This design was run with a modified .lib file in place of the original IHP SG13G2 PDK's. Gate delays, capacitances and power were changed (see the excerpt below), so these are not the results of the original IHP SG13G2. The PDK's .lef, .gds and wire RC files are unchanged.

File: src/rtl/imem_boot_loader_pkg.sv
// Shared definitions for the instruction-memory boot loader: FSM states,
// stream framing constants and the header legality check.
package imem_boot_loader_pkg;

  typedef enum logic [2:0] {
    HDR0  = 3'd0,
    HDR1  = 3'd1,
    LOAD  = 3'd2,
    FLUSH = 3'd3,
    RUN   = 3'd4,
    ERR   = 3'd5
  } state_t;

  localparam int HDR_BYTES      = 2;
  localparam int BYTES_PER_WORD = 4;

  // Word count must be nonzero and fit the memory; compared at 32 bits so no truncation.
  function automatic logic hdr_bad(input logic [15:0] n, input int addr_w);
    return (n == 16'd0) || (32'(n) > (32'd1 << addr_w));
  endfunction

endpackage

File: src/rtl/imem_boot_loader_byte_word_packer.sv
// 8->32 little-endian word assembler; word_valid pulses in the cycle the
// fourth byte of a word is presented, with the completed word alongside.
module byte_word_packer
  import imem_boot_loader_pkg::*;
(
  input  logic        clk,
  input  logic        reset,
  input  logic [7:0]  in_byte,
  input  logic        byte_en,
  output logic [31:0] word,
  output logic        word_valid
);

  logic [1:0]  cnt_p0;
  logic [23:0] shreg_p0;

  // Earlier bytes shift down so the first byte of a word ends in bits [7:0].
  always_ff @(posedge clk or negedge reset) begin
    if (!reset) begin
      cnt_p0   <= 2'd0;
      shreg_p0 <= 24'd0;
    end else if (byte_en) begin
      cnt_p0   <= cnt_p0 + 2'd1;
      shreg_p0 <= {in_byte, shreg_p0[23:8]};
    end
  end

  assign word       = {in_byte, shreg_p0};
  assign word_valid = byte_en && (cnt_p0 == 2'(BYTES_PER_WORD - 1));

endmodule

File: src/rtl/imem_boot_loader.sv
// Boot loader: parses a word-count header, streams words into instruction
// memory, then releases the core from reset.
module imem_boot_loader
  import imem_boot_loader_pkg::*;
#(
  parameter int ADDR_W = 10
) (
  input  logic              clk,
  input  logic              reset,
  input  logic [7:0]        s_byte,
  input  logic              s_valid,
  output logic              s_ready,
  output logic              imem_we,
  output logic [ADDR_W-1:0] imem_addr,
  output logic [31:0]       imem_wdata,
  output logic              core_reset,
  output logic              done,
  output logic              err
);

  state_t state, state_d;

  logic              acc;
  logic [7:0]        n_lo;
  logic [15:0]       n_q;
  logic [ADDR_W:0]   wcnt;
  logic [31:0]       word;
  logic              word_valid;
  logic              last_word;

  assign acc       = s_valid & s_ready;
  assign last_word = (32'(wcnt) + 32'd1) == 32'(n_q);

  byte_word_packer u_packer (
    .clk        (clk),
    .reset      (reset),
    .in_byte    (s_byte),
    .byte_en    (acc && (state == LOAD)),
    .word       (word),
    .word_valid (word_valid)
  );

  always_comb begin
    state_d = state;
    case (state)
      HDR0:    if (acc) state_d = HDR1;
      HDR1:    if (acc) state_d = hdr_bad({s_byte, n_lo}, ADDR_W) ? ERR : LOAD;
      LOAD:    if (word_valid && last_word) state_d = FLUSH;
      FLUSH:   state_d = RUN;
      RUN:     state_d = RUN;
      ERR:     state_d = ERR;
      default: state_d = HDR0;
    endcase
  end

  always_ff @(posedge clk or negedge reset) begin
    if (!reset) state <= HDR0;
    else        state <= state_d;
  end

  // Status outputs follow the next state so they change on the same edge as the FSM.
  always_ff @(posedge clk or negedge reset) begin
    if (!reset) begin
      s_ready    <= 1'b0;
      imem_we    <= 1'b0;
      imem_addr  <= '0;
      imem_wdata <= 32'd0;
      core_reset <= 1'b0;
      done       <= 1'b0;
      err        <= 1'b0;
      n_lo       <= 8'd0;
      n_q        <= 16'd0;
      wcnt       <= '0;
    end else begin
      s_ready    <= (state_d == HDR0) || (state_d == HDR1) || (state_d == LOAD);
      core_reset <= (state_d == RUN);
      done       <= (state_d == RUN);
      err        <= (state_d == ERR);
      imem_we    <= word_valid;
      if (acc && (state == HDR0)) n_lo <= s_byte;
      if (acc && (state == HDR1)) n_q  <= {s_byte, n_lo};
      if (word_valid) begin
        imem_addr  <= wcnt[ADDR_W-1:0];
        imem_wdata <= word;
        wcnt       <= wcnt + 1'b1;
      end
    end
  end

endmodule

File: config.mk
export PLATFORM = ihp-sg13g2
export DESIGN_NAME = imem_boot_loader
export DESIGN_NICKNAME = d
export VERILOG_FILES = /design/src/rtl/imem_boot_loader_pkg.sv /design/src/rtl/imem_boot_loader_byte_word_packer.sv /design/src/rtl/imem_boot_loader.sv
export SDC_FILE = /design/constraint.sdc
export NUM_CORES = 1
export LEC_CHECK = 0
export ABC_AREA = 1
export BUFFER_PORTS_ARGS = -buffer_cell sg13g2_buf_4
export CAP_MARGIN = 15
export CORE_AREA = 18 18 188 191
export CTS_CLUSTER_DIAMETER = 200
export DETAILED_ROUTE_END_ITERATION = 6
export DIE_AREA = 0 0 206 209
export LIB_FILES = /design/modified/sg13g2_stdcell_typ_1p20V_25C.lib
export SETUP_SLACK_MARGIN = 0.5
export SLEW_MARGIN = 20
export SYNTH_ARGS = -nofsm -noshare
export SYNTH_HDL_FRONTEND = slang
export SYNTH_SLANG_ARGS = --single-unit
File: constraint.sdc
create_clock -name clk -period 1.5 [get_ports clk]
set_input_delay 0.075 -clock clk [delete_from_list [all_inputs] [get_ports clk]]
set_output_delay 0.075 -clock clk [all_outputs]
set_load 0.005 [all_outputs]
File: ihp-sg13g2_excerpts/config.mk
# Some lines of ihp-sg13g2/config.mk
# The design's config.mk overrides what is set with ?=.
export DONT_USE_CELLS += \
sg13g2_lgcp_1 \
sg13g2_sighold \
sg13g2_slgcp_1 \
sg13g2_dfrbp_2
export IO_PLACER_V ?= Metal2
export IO_PLACER_H ?= Metal3
export CORE_MARGIN ?= 17.5
export PLACE_DENSITY ?= 0.65
export MIN_ROUTING_LAYER    ?= Metal2
export MAX_ROUTING_LAYER    ?= Metal5
File: ihp-sg13g2_excerpts/tech.lef
# Some lines of ihp-sg13g2/lef/sg13g2_tech.lef
LAYER Metal1
  TYPE ROUTING ;
  DIRECTION HORIZONTAL ;
  PITCH 0.42 ;
  WIDTH 0.16 ;
END Metal1
LAYER Metal2
  TYPE ROUTING ;
  DIRECTION VERTICAL ;
  PITCH 0.48 ;
  WIDTH 0.20 ;
END Metal2
LAYER Metal3
  TYPE ROUTING ;
  DIRECTION HORIZONTAL ;
  PITCH 0.42 ;
  WIDTH 0.20 ;
END Metal3
LAYER Metal4
  TYPE ROUTING ;
  DIRECTION VERTICAL ;
  PITCH 0.48 ;
  WIDTH 0.20 ;
END Metal4
LAYER Metal5
  TYPE ROUTING ;
  DIRECTION HORIZONTAL ;
  PITCH 0.42 ;
  WIDTH 0.20 ;
END Metal5
# Some lines of ihp-sg13g2/lef/sg13g2_stdcell.lef
SITE CoreSite
  CLASS CORE ;
  SIZE 0.48 BY 3.78 ;
END CoreSite
File: ihp-sg13g2_excerpts/setRC.tcl
# Some lines of ihp-sg13g2/setRC.tcl
# Resistance in kohm and capacitance in pF, per um of wire. Final timing uses extracted values instead.
set_layer_rc -layer Metal2 -resistance 2.53519E-03 -capacitance 1.69121E-04
set_layer_rc -layer Metal3 -resistance 1.54329E-03 -capacitance 1.82832E-04
set_layer_rc -layer Metal4 -resistance 6.31424E-04 -capacitance 1.66454E-04
set_layer_rc -layer Metal5 -resistance 6.84051E-04 -capacitance 8.57431E-05
set_wire_rc -signal -resistance 2.07259E-03 -capacitance 1.73072E-04
set_wire_rc -clock -resistance 2.48603E-03 -capacitance 1.44812E-04
File: ihp-sg13g2_excerpts/modified/cells.lib
/* modified .lib: these are not the original PDK's values */
/* Excerpt of the modified library that the flow read. It holds, for a selection of cell families,
   the type with the most instances after synthesis of run 1. Some cells of the worst setup path
   after synthesis of run 1 are included. Delay tables are given for some arcs of that path, cut to
   the rows and columns near its slews and loads. The other tables are samples, cut to their first
   index points. Other cells, attributes and tables are omitted. */
/* /design/modified/sg13g2_stdcell_typ_1p20V_25C.lib (modified) */
library (sg13g2_stdcell_typ_1p20V_25C) {
  delay_model : table_lookup;
  capacitive_load_unit (1,pf);
  leakage_power_unit : "1pW";
  time_unit : "1ns";
  voltage_unit : "1V";
  input_threshold_pct_fall : 50;
  input_threshold_pct_rise : 50;
  nom_voltage : 1.2;
  output_threshold_pct_fall : 50;
  output_threshold_pct_rise : 50;
  slew_lower_threshold_pct_fall : 20;
  slew_lower_threshold_pct_rise : 20;
  slew_upper_threshold_pct_fall : 80;
  slew_upper_threshold_pct_rise : 80;
  power_lut_template (POWER_7x7ds1) {
    variable_1 : input_transition_time;
    variable_2 : total_output_net_capacitance;
  }
  lu_table_template (TIMING_DELAY_7x7ds1) {
    variable_1 : input_net_transition;
    variable_2 : total_output_net_capacitance;
  }
  power_lut_template (passive_POWER_7x1ds1) {
    variable_1 : input_transition_time;
  }
  cell (sg13g2_a21oi_1) {
    area : 9.072;
    cell_leakage_power : 148.82;
    pin (Y) {
      direction : "output";
      function : "!((A1*A2)+B1)";
      timing () {
        related_pin : "A1";
        timing_sense : negative_unate;
        timing_type : combinational;
        cell_rise (TIMING_DELAY_7x7ds1) {
          index_1 ("0.0186, 0.0966, 0.174");
          index_2 ("0.001, 0.0234, 0.039");
          values ( \
            "0.0525394, 0.200147, 0.300984", \
            "0.0813655, 0.236501, 0.337813", \
            "0.097145, 0.267066, 0.369667" \
          );
        }
      }
      internal_power () {
        related_pin : "B1";
        rise_power (POWER_7x7ds1) {
          index_1 ("0.0186, 0.0966");
          index_2 ("0.001, 0.0234, 0.039");
          values ( \
            "0.00180792, 0.00216864, 0.00213536", \
            "0.00176, 0.00196801, 0.00200673" \
          );
        }
      }
    }
    pin (A1) {
      direction : "input";
      capacitance : 0.00271253;
    }
    pin (A2) {
      direction : "input";
      capacitance : 0.00274454;
    }
    pin (B1) {
      direction : "input";
      capacitance : 0.00259046;
    }
  }
  cell (sg13g2_and2_1) {
    area : 9.072;
    cell_leakage_power : 188.526;
    pin (X) {
      direction : "output";
      function : "(A*B)";
      timing () {
        related_pin : "A";
        timing_sense : positive_unate;
        timing_type : combinational;
        cell_rise (TIMING_DELAY_7x7ds1) {
          index_1 ("0.0186, 0.0966, 0.174");
          index_2 ("0.001, 0.0234");
          values ( \
            "0.0742532, 0.151292", \
            "0.110306, 0.188434", \
            "0.133964, 0.213018" \
          );
        }
      }
    }
    pin (A) {
      direction : "input";
      capacitance : 0.00289852;
    }
    pin (B) {
      direction : "input";
      capacitance : 0.00289118;
    }
  }
  cell (sg13g2_buf_1) {
    area : 7.2576;
    cell_leakage_power : 185.333;
    pin (X) {
      direction : "output";
      function : "A";
      timing () {
        related_pin : "A";
        timing_sense : positive_unate;
        timing_type : combinational;
        cell_rise (TIMING_DELAY_7x7ds1) {
          index_1 ("0.0186, 0.0966, 0.174");
          index_2 ("0.001, 0.0234");
          values ( \
            "0.0432398, 0.100324", \
            "0.0721876, 0.129828", \
            "0.0902956, 0.148578" \
          );
        }
      }
    }
    pin (A) {
      direction : "input";
      capacitance : 0.00235393;
    }
  }
  cell (sg13g2_dfrbpq_1) {
    area : 48.9888;
    cell_leakage_power : 704.512;
    pin (Q) {
      direction : "output";
      function : "IQ";
      timing () {
        related_pin : "CLK";
        timing_sense : non_unate;
        timing_type : rising_edge;
        cell_rise (TIMING_DELAY_7x7ds1) {
          index_1 ("0.0186, 0.0966");
          index_2 ("0.001, 0.0234, 0.039");
          values ( \
            "0.164128, 0.232634, 0.278116", \
            "0.203577, 0.272687, 0.318291" \
          );
        }
      }
    }
    pin (CLK) {
      direction : "input";
      capacitance : 0.00321283;
      internal_power () {
        rise_power (passive_POWER_7x1ds1) {
          index_1 ("0.0186, 0.0966");
          values ( \
            "0.00640714, 0.00618309" \
          );
        }
      }
    }
    pin (D) {
      direction : "input";
      capacitance : 0.00164676;
    }
    pin (RESET_B) {
      direction : "input";
      capacitance : 0.00590053;
    }
    ff (IQ,IQN) {
      clear : "RESET_B'";
      clocked_on : "CLK";
      next_state : "D";
    }
  }
  cell (sg13g2_inv_1) {
    area : 5.4432;
    cell_leakage_power : 83.1642;
    pin (Y) {
      direction : "output";
      function : "!(A)";
      timing () {
        related_pin : "A";
        timing_sense : negative_unate;
        timing_type : combinational;
        cell_fall (TIMING_DELAY_7x7ds1) {
          index_1 ("0.0186, 0.0966");
          index_2 ("0.001, 0.0234");
          values ( \
            "0.0258489, 0.0937927", \
            "0.0515895, 0.153205" \
          );
        }
      }
    }
    pin (A) {
      direction : "input";
      capacitance : 0.00275275;
    }
  }
  cell (sg13g2_mux2_1) {
    area : 18.144;
    cell_leakage_power : 285.753;
    pin (X) {
      direction : "output";
      function : "(!S*A0)+(S*A1)";
      timing () {
        related_pin : "A0";
        timing_sense : positive_unate;
        timing_type : combinational;
        cell_rise (TIMING_DELAY_7x7ds1) {
          index_1 ("0.0186, 0.0966");
          index_2 ("0.001, 0.0234, 0.039");
          values ( \
            "0.103424, 0.195873, 0.253983", \
            "0.149915, 0.242799, 0.301036" \
          );
        }
      }
    }
    pin (A0) {
      direction : "input";
      capacitance : 0.00247469;
    }
    pin (A1) {
      direction : "input";
      capacitance : 0.0025673;
    }
    pin (S) {
      direction : "input";
      capacitance : 0.00449478;
    }
  }
  cell (sg13g2_nand2_1) {
    area : 7.2576;
    cell_leakage_power : 93.4324;
    pin (Y) {
      direction : "output";
      function : "!(A*B)";
      timing () {
        related_pin : "A";
        timing_sense : negative_unate;
        timing_type : combinational;
        cell_fall (TIMING_DELAY_7x7ds1) {
          index_1 ("0.0966, 0.174, 0.3294");
          index_2 ("0.001, 0.0234, 0.039");
          values ( \
            "0.0651054, 0.203687, 0.283118", \
            "0.0809004, 0.247474, 0.332334", \
            "0.102501, 0.316301, 0.415853" \
          );
        }
      }
    }
    pin (A) {
      direction : "input";
      capacitance : 0.00352083;
    }
    pin (B) {
      direction : "input";
      capacitance : 0.00363331;
    }
  }
  cell (sg13g2_nor2_1) {
    area : 7.2576;
    cell_leakage_power : 132.678;
    pin (Y) {
      direction : "output";
      function : "!(A+B)";
      timing () {
        related_pin : "A";
        timing_sense : negative_unate;
        timing_type : combinational;
        cell_rise (TIMING_DELAY_7x7ds1) {
          index_1 ("0.0186, 0.0966, 0.174");
          index_2 ("0.001, 0.0234");
          values ( \
            "0.0360752, 0.148709", \
            "0.0564251, 0.175474", \
            "0.0674825, 0.198829" \
          );
        }
      }
      timing () {
        related_pin : "B";
        timing_sense : negative_unate;
        timing_type : combinational;
        cell_rise (TIMING_DELAY_7x7ds1) {
          index_1 ("0.0186, 0.0966, 0.174");
          index_2 ("0.001, 0.0234");
          values ( \
            "0.0304816, 0.14438", \
            "0.0501537, 0.174742", \
            "0.0607798, 0.203346" \
          );
        }
      }
      internal_power () {
        related_pin : "B";
        rise_power (POWER_7x7ds1) {
          index_1 ("0.0186, 0.0966");
          index_2 ("0.001, 0.0234, 0.039");
          values ( \
            "0.00184645, 0.0021918, 0.00219388", \
            "0.00177749, 0.00198243, 0.00201179" \
          );
        }
      }
    }
    pin (A) {
      direction : "input";
      capacitance : 0.00343597;
    }
    pin (B) {
      direction : "input";
      capacitance : 0.00329854;
    }
  }
  cell (sg13g2_nor4_2) {
    area : 21.7728;
    pin (Y) {
      direction : "output";
      function : "!(A+B+C+D)";
      timing () {
        related_pin : "D";
        timing_sense : negative_unate;
        timing_type : combinational;
        cell_rise (TIMING_DELAY_7x7ds1) {
          index_1 ("0.0186, 0.0966");
          index_2 ("0.001, 0.0468, 0.078");
          values ( \
            "0.0535487, 0.292326, 0.451178", \
            "0.074422, 0.314357, 0.473822" \
          );
        }
      }
    }
    pin (A) {
      direction : "input";
      capacitance : 0.00650753;
    }
    pin (B) {
      direction : "input";
      capacitance : 0.00646039;
    }
    pin (C) {
      direction : "input";
      capacitance : 0.00640943;
    }
    pin (D) {
      direction : "input";
      capacitance : 0.00625339;
    }
  }
  cell (sg13g2_o21ai_1) {
    area : 9.072;
    cell_leakage_power : 183.628;
    pin (Y) {
      direction : "output";
      function : "!((A1+A2)*B1)";
      timing () {
        related_pin : "A1";
        timing_sense : negative_unate;
        timing_type : combinational;
        cell_rise (TIMING_DELAY_7x7ds1) {
          index_1 ("0.0186, 0.0966, 0.174");
          index_2 ("0.001, 0.0234");
          values ( \
            "0.0741941, 0.248226", \
            "0.105837, 0.284196", \
            "0.126411, 0.314979" \
          );
        }
      }
    }
    pin (A1) {
      direction : "input";
      capacitance : 0.00286582;
    }
    pin (A2) {
      direction : "input";
      capacitance : 0.00283951;
    }
    pin (B1) {
      direction : "input";
      capacitance : 0.00272819;
    }
  }
  cell (sg13g2_xnor2_1) {
    area : 14.5152;
    cell_leakage_power : 323.313;
    pin (Y) {
      direction : "output";
      function : "!(A^B)";
      timing () {
        related_pin : "A";
        timing_sense : non_unate;
        timing_type : combinational;
        cell_rise (TIMING_DELAY_7x7ds1) {
          index_1 ("0.0186, 0.0966, 0.174");
          index_2 ("0.001, 0.0234");
          values ( \
            "0.0745227, 0.255389", \
            "0.112255, 0.299459", \
            "0.135695, 0.337523" \
          );
        }
      }
    }
    pin (A) {
      direction : "input";
      capacitance : 0.00640884;
    }
    pin (B) {
      direction : "input";
      capacitance : 0.00580067;
    }
  }
}
# results with the modified .lib
# Cells and area after synthesis of run 1, for the excerpt's cell types
[synth_cells_by_type]
columns = ["cell_type", "count", "area_um2"]
rows = [
  ["nor2_1", 141, 1023.3],
  ["dfrbpq_1", 110, 5388.8],
  ["a21oi_1", 98, 889.1],
  ["inv_1", 67, 364.7],
  ["buf_1", 21, 152.4],
  ["nand2_1", 17, 123.4],
  ["xnor2_1", 6, 87.1],
  ["o21ai_1", 5, 45.4],
  ["mux2_1", 3, 54.4],
  ["nor4_2", 2, 43.5],
  ["and2_1", 1, 9.1],
  ["other types (9)", 37, 361.1],
  ["total", 508, 8542.2],
]

# Worst setup path after synthesis of run 1, arc by arc
# OpenSTA, ideal clock, no wires.
[synth_launch]
path_type = "reg2reg"
launch_clock_arrival_ns = 0.0000
[synth_arcs]
columns = ["cell_type", "arc", "edge_in_out", "input_transition_ns", "fanout", "load_pF", "cell_delay_ns", "out_arrival_ns"]
rows = [
  ["dfrbpq_1", "CLK to Q", "rise to rise", 0.0000, 6, 0.0284, 0.2377, 0.2377],
  ["nand2_2", "A to Y", "rise to fall", 0.1294, 3, 0.0154, 0.1167, 0.3545],
  ["nor4_2", "D to Y", "fall to rise", 0.0916, 3, 0.0103, 0.1220, 0.4764],
  ["nand2_1", "A to Y", "rise to fall", 0.1319, 3, 0.0124, 0.1495, 0.6259],
  ["nor3_1", "C to Y", "fall to rise", 0.1207, 2, 0.0070, 0.1211, 0.7470],
  ["nand2_1", "A to Y", "rise to fall", 0.1187, 1, 0.0032, 0.0841, 0.8311],
  ["nor2_1", "B to Y", "fall to rise", 0.0604, 3, 0.0101, 0.0898, 0.9209],
  ["nor2_1", "B to Y", "rise to fall", 0.0915, 2, 0.0064, 0.0516, 0.9724],
  ["nor2_1", "B to Y", "fall to rise", 0.0352, 1, 0.0034, 0.0470, 1.0195],
  ["nor2_1", "B to Y", "rise to fall", 0.0428, 1, 0.0035, 0.0302, 1.0496],
  ["nor2_1", "A to Y", "fall to rise", 0.0279, 1, 0.0028, 0.0476, 1.0973],
  ["inv_1", "A to Y", "rise to fall", 0.0376, 1, 0.0061, 0.0495, 1.1468],
  ["nor3_2", "C to Y", "fall to rise", 0.0373, 2, 0.0068, 0.0672, 1.2140],
  ["nor2b_1", "A to Y", "rise to fall", 0.0717, 2, 0.0059, 0.0442, 1.2582],
  ["nor2b_1", "A to Y", "fall to rise", 0.0307, 1, 0.0016, 0.0367, 1.2949],
]
[synth_path_end]
t_arrival_ns = 1.2949
required_ns = 1.3750
slack_ns = 0.0802

# results with the modified .lib
==> results of run 1 <==
==> kinds of logic after synthesis <==
logic type | Yosys count | synth area share
simple gates | 197 | 0.1818
mux | 3 | 0.006372
buf+inv | 89 | 0.06138
flops | 110 | 0.6308
compound gates | 103 | 0.1094
xor+xnor | 6 | 0.01020
==> metal layers <==
metal,GRT usage,vias up
Metal1,-,2129
Metal2,0.1353,1827
Metal3,0.08354,74
Metal4,0.0003035,0
Metal5,0,-
==> critical path, delay by kind of cell (launching register included) <==
family,cells,cell delay [ns]
buffers and inverters,14,0.84
DFF,1,0.20
AOI/OAI and AO/OA,1,0.06
and+or+nand+nor,3,0.28
==> cells in the final DEF, fill, tap and decap left out <==
master         count
buf_1             75
buf_8             32
buf_16            36
nor2_1            78
buf_2             16
inv_8              1
nand3_1            2
nor2_2            64
nor4_2             5
and2_2             1
nor2b_2            5
inv_2              5
buf_4             61
a21oi_1           48
nor3_1             8
dfrbpq_2           8
nand2_2           11
nand4_1            1
nor2b_1            2
inv_4              2
inv_1             60
dfrbpq_1         102
o21ai_1            5
nor3_2            12
nand2_1            8
a21oi_2           50
xnor2_1            6
mux2_1             3
dlygate4sd3_1     13
==> area by class of cell <==
cell class	instances	area, µm²	area share
timing repair buffer	201	3302	0.2489
inverter	68	402.8	0.03036
multi-input combinational	309	3288	0.2478
sequential	110	5403	0.4072
clock buffer	32	872.7	0.06577
==> final timing paths <==
check                      slack (ns)            startpoint  depth (start not counted)              endpoint
hold reg to reg                  0.30  u_packer.shreg_p0[8]                          2  u_packer.shreg_p0[0]
hold / removal                   0.01             s_byte[0]                          3                n_q[8]
min in group asynchronous        0.35                 reset                          2        imem_wdata[22]
max in group asynchronous        0.59                 reset                          5               n_lo[2]
setup reg to reg               -0.006              state[1]                         18                   err
setup / recovery               -0.006              state[1]                         18                   err
==> what timing repair did <==
action                     in CTS  in global routing
gates resized for setup       203                 99
hold buffers                    9                  4
setup buffers                  54                 10
pin swaps                      19                 20
setup endpoints to repair     107                108
hold endpoints to repair        9                  4
==> flip-flops by register name (all words and copies together) (netlist names), 2 cells and up <==
name and cells:
imem_wdata 32, u_packer.shreg_p0 24, n_q 16, wcnt 11
imem_addr 10, n_lo 8, state 3, u_packer.cnt_p0 2
==> through the flow <==
stage / setup TNS, ns / power [mW] / area [µm²] / util / instances
finish: -0.005582 / 4.445 / 13270 / 0.4604 / 720
global route: -0.3058 / 4.593 / 13270 / 0.4604 / 720
CTS: 0 / 4.472 / 12570 / 0.4362 / 706
detailed placement: 0 / 2.295 / 9743 / 0.3381 / 611
global placement: 0 / 2.295 / 9743 / 0.3381 / 611
floorplan: 0 / 2.222 / 8611 / - / 508
==> power by group through the flow <==
stage	registers [mW]	logic, mW	clock network, mW
after global placement	2.21	0.0806	0
final	2.20	0.101	2.15
after floorplan	2.22	0.00622	0
after CTS	2.20	0.0949	2.18
after global routing	2.20	0.112	2.28
after detailed placement	2.21	0.0806	0
==> flow_metrics.env, run 1 <==
export IMPL_status="finished with violations"
export IMPL_violations="fanout limit, setup timing"
export IMPL_dp_slack_ns=0.009062
export IMPL_end_kind="flip-flop"
export IMPL_hpwl_um=11410
export IMPL_synth_top_area_share=0.6308
export IMPL_p_per_area_nw_per_um2=335.0
export IMPL_final_fill_count=1604
export IMPL_cts_num_sinks=110
export IMPL_vias=4030
export IMPL_cts_clk_slew_worst_paths_ns=0.03
export IMPL_grt_pass1_vias=4122
export IMPL_hold_class="in -> reg"
export IMPL_num_nets_final=718
export IMPL_p_sw_frac=0.2169
export IMPL_antenna_cells=0
export IMPL_hold_violations=0
export IMPL_start_util=0.2964
export IMPL_cp_slowest_stage_delay_ns=0.20
export IMPL_fin_ws_ns=-0.005582
export IMPL_grt_pass1_wl_um=26500
export IMPL_areaGrowthSynthToFinish_pct=55.33
export IMPL_insertion_delay_ns=0.26
export IMPL_crit_type="reg -> reg"
export IMPL_drc=0
export IMPL_cp_slowest_cell="dfrbpq_2"
export IMPL_wl_metal4_um=451
export IMPL_synth_seq_cells=110
export IMPL_cp_max_fo=3
export IMPL_grt_max_degree=17
export IMPL_numCtsBuffers=17
export IMPL_firstDrtPassIters=4
export IMPL_syn_avg_cell_area_um2=16.82
export IMPL_drv_fanout=1
export IMPL_clkPwrFrac=0.483
export IMPL_fin_skew_ns=0.005013
export IMPL_portBuffers=57
export IMPL_syn_nets=519
export IMPL_critical_path_required_ns=1.63
export IMPL_cp_data_arrival_time_ns=1.64
export IMPL_grt_usage=0.05352
export IMPL_crit_chain="inv_4 -> buf_1 -> buf_1 -> buf_1 -> buf_2 -> buf_2 -> buf_2 -> buf_2 -> buf_2 -> buf_2 -> buf_2 -> buf_2 -> buf_8 -> nor3_2 -> a21oi_2 -> nor2b_2 -> inv_2 -> nor2b_2"
export IMPL_period_share=1.004
export IMPL_yosys_top_cells_count="141 x nor2_1, 110 x dfrbpq_1, 98 x a21oi_1"
export IMPL_ant_nets=0
export IMPL_syn_area_um2=8542
export IMPL_comb_power_share=0.023
export IMPL_p_sw_mw=0.9639
export IMPL_synth_main_ff_cell="dfrbpq_1"
export IMPL_boundaryPins=58
export IMPL_synth_most_common_cell="nor2_1"
export IMPL_topRoutingLayerUsed="Metal4"
export IMPL_crit_path_frequent_cell="buf_2"
export IMPL_slew_headroom=0.9077
export IMPL_drive_gt1_frac=0.4292
export IMPL_antenna_found_initial=0
export IMPL_rsz0062_at_grt="true"
export IMPL_yosys_area_top_type="dfrbpq_1"
export IMPL_seqPwrFrac=0.495
export IMPL_first_iter_violations=191
export IMPL_max_freq_mhz=664.2
export IMPL_drt_wl_total_um=17470
export IMPL_core_um2=28820
export IMPL_cts_root_buf="buf_8"
export IMPL_rows=45
export IMPL_wl_metal2_um=9838
export IMPL_dieHeight_um=209
export IMPL_ys_types=20
export IMPL_synth_area_leaders="dfrbpq_1 63%, nor2_1 12%, a21oi_1 10%"
export IMPL_p_int_mw=3.479
export IMPL_setup_viol_count_final=1
export IMPL_hold_ws_ns=0.01198
export IMPL_cts_tree="done"
export IMPL_syn_inst=508
export IMPL_die_area_um2=43050
export IMPL_cts_buffer_depth=2
export IMPL_die_width_um=206
export IMPL_finalCriticalPeriod_ns=1.506
export IMPL_cellLeakagePower_nw=1816
export IMPL_ys_seq_area_frac=0.6308
export IMPL_via_per_inst=5.597
export IMPL_worstMarginPinSlew_ns=0.2314
export IMPL_yosysWarnings=1
export IMPL_max_cap_violations=0
export IMPL_metal3_length_um=7176
export IMPL_finalMaxSlewViolations=0
export IMPL_startpoint_type="flip-flop"
export IMPL_grt_overflow=0
export IMPL_taps=0
export IMPL_ir_drop_uv=6425
export IMPL_htreeDepth=4
export IMPL_gp_congestion=0.4612
export IMPL_wire_per_inst_um=24.26
(Power assumes the default switching activity.)
==> run 2: changes to the inputs <==
--- a/config.mk
+++ b/config.mk
@@ -8,13 +8,14 @@
 export ABC_AREA = 1
 export BUFFER_PORTS_ARGS = -buffer_cell sg13g2_buf_4
 export CAP_MARGIN = 15
-export CORE_AREA = 18 18 188 191
+export CORE_AREA = 18 18 192 195
 export CTS_CLUSTER_DIAMETER = 200
 export DETAILED_ROUTE_END_ITERATION = 6
-export DIE_AREA = 0 0 206 209
+export DIE_AREA = 0 0 210 213
 export LIB_FILES = /design/modified/sg13g2_stdcell_typ_1p20V_25C.lib
 export SETUP_SLACK_MARGIN = 0.5
 export SLEW_MARGIN = 20
 export SYNTH_ARGS = -nofsm -noshare
 export SYNTH_HDL_FRONTEND = slang
+export SYNTH_HIERARCHICAL = 1
 export SYNTH_SLANG_ARGS = --single-unit
# results with the modified .lib
==> flow_metrics.env, run 2 <==
export IMPL_max_freq_mhz=520.4
export IMPL_ir_drop_uv=3880
export IMPL_reg_top3="imem_wdata x32, u_packer/shreg_p0 x24, n_q x16"
export IMPL_yosys_area_top_type="dfrbpq_1"
export IMPL_via_per_inst=5.907
export IMPL_insertion_delay_ns=0.26
export IMPL_final_common_cell="buf_1"
export IMPL_antenna_found_initial=0
export IMPL_antenna_cells=0
export IMPL_rows=46
export IMPL_setup_viol_count_final=80
export IMPL_crit_type="reg -> reg"
export IMPL_drc=0
export IMPL_taps=0
export IMPL_cts_root_buf="buf_8"
export IMPL_finalPower_mw=4.517
export IMPL_period_share=1.281
export IMPL_areaGrowthSynthToFinish_pct=53.80
export IMPL_largest_register="imem_wdata"
export IMPL_seq_area_um2=5401
export IMPL_synth_main_ff_cell="dfrbpq_1"
export IMPL_synth_area_leaders="dfrbpq_1 60%, nor2_1 8.2%, mux2_1 6.9%"
export IMPL_cts_tree="done"
export IMPL_violations="fanout limit, setup timing"
export IMPL_cts_num_sinks=110
export IMPL_start_util=0.2960
export IMPL_wire_per_inst_um=27.64
export IMPL_vias=4365
export IMPL_syn_nets=498
export IMPL_synth_most_common_cell="dfrbpq_1"
export IMPL_ys_types=23
export IMPL_hold_violations=0
export IMPL_p_per_area_nw_per_um2=328.4
export IMPL_fin_skew_ns=0.007221
export IMPL_numCtsBuffers=17
export IMPL_hold_class="in -> reg"
export IMPL_finalCriticalPeriod_ns=1.922
export IMPL_firstDrtPassIters=4
export IMPL_drive_gt1_frac=0.4154
export IMPL_synth_seq_cells=110
export IMPL_status="finished with violations"
export IMPL_fin_ws_ns=-0.4216
export IMPL_hpwl_um=11950
export IMPL_grt_pass1_wl_um=28380
export IMPL_rsz0062_at_grt="true"
export IMPL_yosys_top_cells_count="110 x dfrbpq_1, 101 x nor2_1, 62 x a21oi_1"
export IMPL_yosysWarnings=4
export IMPL_multi_input_area_um2=3384
export IMPL_mostFrequentLayoutCells="118 x buf_1, 103 x dfrbpq_1, 62 x buf_4, 58 x nor2_1, 51 x inv_1"
export IMPL_slew_headroom=0.9029
export IMPL_r2r_end="imem_addr[8]"
export IMPL_hold_start="s_byte[6]"
export IMPL_grt_pass1_vias=4332
export IMPL_gp_congestion=0.4819
export IMPL_finalMaxSlewViolations=0
export IMPL_worstMarginPinSlew_ns=0.2435
export IMPL_largest_reg_flops=32
export IMPL_cp_data_arrival_time_ns=2.06
export IMPL_final_fill_count=1629
export IMPL_hold_path_depth=3
export IMPL_die_width_um=210
export IMPL_ys_seq_area_frac=0.6026
export IMPL_syn_area_um2=8943
export IMPL_cp_max_fo=8
export IMPL_placed_cell_area_um2=10000
export IMPL_max_cap_violations=0
export IMPL_regToRegStartpoint="state[1]"
export IMPL_critical_path_required_ns=1.63
export IMPL_drv_fanout=1
export IMPL_portBuffers=57
export IMPL_cts_buffer_depth=2
export IMPL_r2r_cells=24
export IMPL_r2r_setup_slack_ns=-0.42
export IMPL_htreeDepth=4
export IMPL_cellLeakagePower_nw=1939
export IMPL_ant_nets=0
export IMPL_grt_max_degree=17
export IMPL_syn_inst=487
export IMPL_die_area_um2=44730
export IMPL_core_um2=30210
export IMPL_first_iter_violations=212
export IMPL_end_kind="flip-flop"
export IMPL_num_nets_final=738
export IMPL_startpoint_type="flip-flop"
export IMPL_grt_usage=0.05513
export IMPL_hold_ws_ns=0.01375
export IMPL_syn_avg_cell_area_um2=18.36
export IMPL_synth_top_area_share=0.6026
export IMPL_drt_wl_total_um=20430
export IMPL_grt_overflow=0
export IMPL_hold_end="u_packer/shreg_p0[22]"
export IMPL_dieHeight_um=213
export IMPL_boundaryPins=58
export IMPL_cts_clk_slew_worst_paths_ns=0.03
export IMPL_postLayoutCellArea_um2=13760
-- run 2: changes by cell type after synthesis, sizes merged, moves of 3 or more --
cell,before,now
nor2b,7,10
xnor2,6,1
nor2,142,104
o21ai,5,13
buf,21,26
nor3,20,25
nor4,5,9
inv,68,61
mux2,3,34
nand2,19,28
a21oi,98,64
-- run 2: metrics by stage --
stage               setup slack [ns]  instances    util  TNS, ns
global placement             -0.1630        598  0.3310   -1.122
CTS                          -0.1537        707  0.4226   -1.173
finish                       -0.4216        739  0.4553   -28.82
detailed placement           -0.2381        598  0.3310   -2.499
global route                 -0.5240        739  0.4553   -36.47
floorplan                    -0.2170        487       -  -0.6242
-- run 2: critical path: stages, from the launching register on --
cell and delay, ns:
dfrbpq_2 0.21, inv_4 0.04, nor3_2 0.09, buf_1 0.09, inv_2 0.06, nor2_2 0.09
nand2_2 0.10, nor2b_2 0.09, buf_1 0.08, buf_1 0.05, buf_1 0.06, buf_1 0.06
buf_1 0.06, buf_1 0.06, buf_1 0.07, buf_2 0.08, buf_8 0.07, buf_8 0.06
buf_16 0.05, buf_16 0.05, buf_16 0.06, buf_16 0.06, buf_16 0.06, nor2_2 0.03
a21oi_2 0.05
-- run 2: final cells by class --
class                      count  area share
sequential                   110      0.3927
multi-input combinational    290      0.2460
timing repair buffer         247      0.2719
inverter                      61     0.02651
clock buffer                  31     0.06292
-- run 2: power by group --
| part | switching, mW | internal (mW) |
|---|---|---|
| clock | 0.932 | 1.25 |
| sequential | 0 | 2.24 |
| combinational | 0.0690 | 0.0219 |
| total | 1.00 | 3.51 |
-- run 2: how the worst max path moves through the flow --
stage,slack [ns],depth (start not counted),end,startpoint
6_report,-0.42,24,imem_addr[8],state[1]
5_1_grt,-0.52,20,err,state[1]
3_3_place_gp,-0.16,19,err,state[1]
3_5_place_dp,-0.24,19,err,state[1]
4_1_cts,-0.15,18,s_ready,state[1]
2_1_floorplan,-0.22,20,err,state[1]
-- run 2: what timing repair did --
item	4_1_cts	5_1_grt
pin swaps	13	31
endpoints found under the setup margin	100	109
hold buffers	3	1
hold endpoints to repair	3	1
resized for setup	177	114
setup buffers	75	31
cloned	0	0
-- run 2: logic make-up (layout without fill, tap and decap cells) --
kind of cell	count (synthesis)	after routing	synth area share
buffers and inverters	87	339	0.08196
DFF	110	110	0.6026
muxes	34	34	0.06898
and+or+nand+nor	178	178	0.1656
xor gates and xnor gates	1	1	0.001623
AOI/OAI and AO/OA	77	77	0.07933
-- run 2: metal layers --
metal | track usage | routed length [µm]
Metal2 | 0.1469 | 11310
Metal3 | 0.07795 | 7506
Metal5 | 0 | 41
Metal4 | 0.004806 | 1570
==> run 3: changes to the inputs <==
--- a/config.mk
+++ b/config.mk
@@ -13,7 +13,6 @@
 export DETAILED_ROUTE_END_ITERATION = 6
 export DIE_AREA = 0 0 210 213
 export LIB_FILES = /design/modified/sg13g2_stdcell_typ_1p20V_25C.lib
-export SETUP_SLACK_MARGIN = 0.5
 export SLEW_MARGIN = 20
 export SYNTH_ARGS = -nofsm -noshare
 export SYNTH_HDL_FRONTEND = slang
# results with the modified .lib
==> flow_metrics.env, run 3 (synthesis results as in run 2) <==
export IMPL_reg_top3="imem_wdata x32, u_packer/shreg_p0 x24, n_q x16"
export IMPL_ir_drop_uv=4010
export IMPL_crit_type="reg -> reg"
export IMPL_numCtsBuffers=17
export IMPL_wire_per_inst_um=24.93
export IMPL_finalCriticalPeriod_ns=1.784
export IMPL_hold_violations=0
export IMPL_cp_max_fo=2
export IMPL_boundaryPins=58
export IMPL_cp_slowest_cell="dfrbpq_2"
export IMPL_cp_data_arrival_time_ns=1.92
export IMPL_cts_num_sinks=110
export IMPL_antenna_cells=0
export IMPL_grt_pass1_vias=3916
export IMPL_cellLeakagePower_nw=2055
export IMPL_dieHeight_um=213
export IMPL_drive_gt1_frac=0.1973
export IMPL_final_fill_count=1865
export IMPL_cts_root_buf="buf_8"
export IMPL_cts_clk_slew_worst_paths_ns=0.03
export IMPL_num_nets_final=657
export IMPL_hpwl_um=12350
export IMPL_areaGrowthSynthToFinish_pct=27.04
export IMPL_status="finished with violations"
export IMPL_start_util=0.2960
export IMPL_hold_class="in -> reg"
export IMPL_period_share=1.189
export IMPL_finalMaxSlewViolations=0
export IMPL_insertion_delay_ns=0.26
export IMPL_firstDrtPassIters=4
export IMPL_setup_viol_count_final=4
export IMPL_startpoint_type="flip-flop"
export IMPL_cp_slowest_stage_delay_ns=0.21
export IMPL_max_freq_mhz=560.6
export IMPL_place_inst=595
export IMPL_rsz0062_at_grt="true"
export IMPL_vias=3787
export IMPL_htreeDepth=4
export IMPL_violations="fanout limit, setup timing"
export IMPL_fin_util=0.3761
export IMPL_crit_path_frequent_cell="nor3_2"
export IMPL_grt_usage=0.04966
export IMPL_ant_nets=0
export IMPL_largest_register="imem_wdata"
export IMPL_grt_max_degree=17
export IMPL_slew_headroom=0.8956
export IMPL_seq_area_um2=5391
export IMPL_antenna_found_initial=0
export IMPL_first_iter_violations=205
export IMPL_drv_fanout=1
export IMPL_largest_reg_flops=32
export IMPL_drc=0
export IMPL_final_common_cell="dfrbpq_1"
export IMPL_core_um2=30210
export IMPL_cts_tree="done"
export IMPL_via_per_inst=5.747
export IMPL_end_kind="flip-flop"
export IMPL_portBuffers=57
export IMPL_cts_buffer_depth=2
export IMPL_crit_chain="inv_4 -> nor3_2 -> inv_2 -> nor2_2 -> nand2_2 -> buf_1 -> nor2b_2 -> inv_4 -> nor3_2 -> nor2b_2 -> nand2_2 -> nor2b_1 -> nand2_1 -> nor3_2 -> nand2_2 -> nor3_2 -> nand2_2 -> nor3_2 -> nor2b_2 -> nor2b_1"
export IMPL_grt_pass1_wl_um=25580
export IMPL_rows=46
export IMPL_multi_input_area_um2=2869
export IMPL_critical_path_required_ns=1.63
export IMPL_die_width_um=210
export IMPL_fin_ws_ns=-0.2837
export IMPL_grt_overflow=0
export IMPL_stdcell_count=659
export IMPL_finalPower_mw=4.480
export IMPL_gp_congestion=0.4878
export IMPL_worstMarginPinSlew_ns=0.2618
export IMPL_die_area_um2=44730
export IMPL_taps=0
export IMPL_p_per_area_nw_per_um2=394.3
export IMPL_dp_slack_ns=-0.2377
export IMPL_drt_wl_total_um=16430
export IMPL_fin_skew_ns=0.006767
export IMPL_max_cap_violations=0
export IMPL_mostFrequentLayoutCells="109 x dfrbpq_1, 100 x nor2_1, 99 x buf_1, 62 x a21oi_1, 62 x buf_4"
## run 3: cell count changes in the layout (fill, tap and decap cells not counted), moves of 18 or more
cell / previous run / this run
buf_16: 44 / 19
a21oi_1: 20 / 62
buf_2: 27 / 9
buf_1: 118 / 99
nor2_1: 58 / 100
a21oi_2: 44 / 2
nor2_2: 46 / 4
## run 3: metal layers
layer	up-vias	track usage	wire length (µm)
Metal4	0	0.001101	448
Metal1	1998	-	-
Metal2	1716	0.1314	9363
Metal5	-	0	0
Metal3	73	0.07339	6616
## run 3: where the power goes
part	switching, mW	total [mW]	internal (mW)
Sequential	0	2.24	2.24
Clock	0.899	2.15	1.25
Combinational	0.0632	0.0833	0.0200
Total	0.962	4.48	3.52
## run 3: area by class of cell
class | instances | area share
timing repair buffer | 166 | 0.1654
sequential | 110 | 0.4744
inverter | 61 | 0.03082
clock buffer | 32 | 0.07681
multi-input combinational | 290 | 0.2525
## run 3: repair_timing
item,4_1_cts,5_1_grt
resized for setup,10,29
pin swaps,4,6
hold endpoints to repair,2,1
setup buffers,27,3
hold buffers,2,1
setup endpoints to repair,37,47
## run 3: worst max-delay path, delay by kind of cell, from the launching register on
kind | cells | cell delay, ns
flip-flops | 1 | 0.21
AND/OR/NAND/NOR | 16 | 1.22
buffers and inverters | 4 | 0.23
## run 3: stage by stage
step | setup TNS (ns) | instance area, µm² | hold slack (ns)
after floorplan | -0.6253 | 8976 | 0.1769
after global placement | -1.464 | 9988 | 0.2626
after detailed placement | -3.576 | 9988 | 0.2661
after CTS | -0.8848 | 11120 | 0.0008360
after global routing | -1.742 | 11360 | 0.006170
final | -1.086 | 11360 | 0.01185
## run 3: worst paths after layout
kind | startpoint | to | slack [ns] | depth (start not counted)
setup / recovery | state[1] | err | -0.28 | 20
hold / removal | s_byte[1] | n_q[9] | 0.01 | 3
setup reg to reg | state[1] | err | -0.28 | 20
hold reg to reg | imem_addr[2] | imem_addr[2] | 0.30 | 2
max in group asynchronous | reset | imem_wdata[26] | 1.01 | 3
min in group asynchronous | reset | imem_wdata[31] | 0.02 | 1
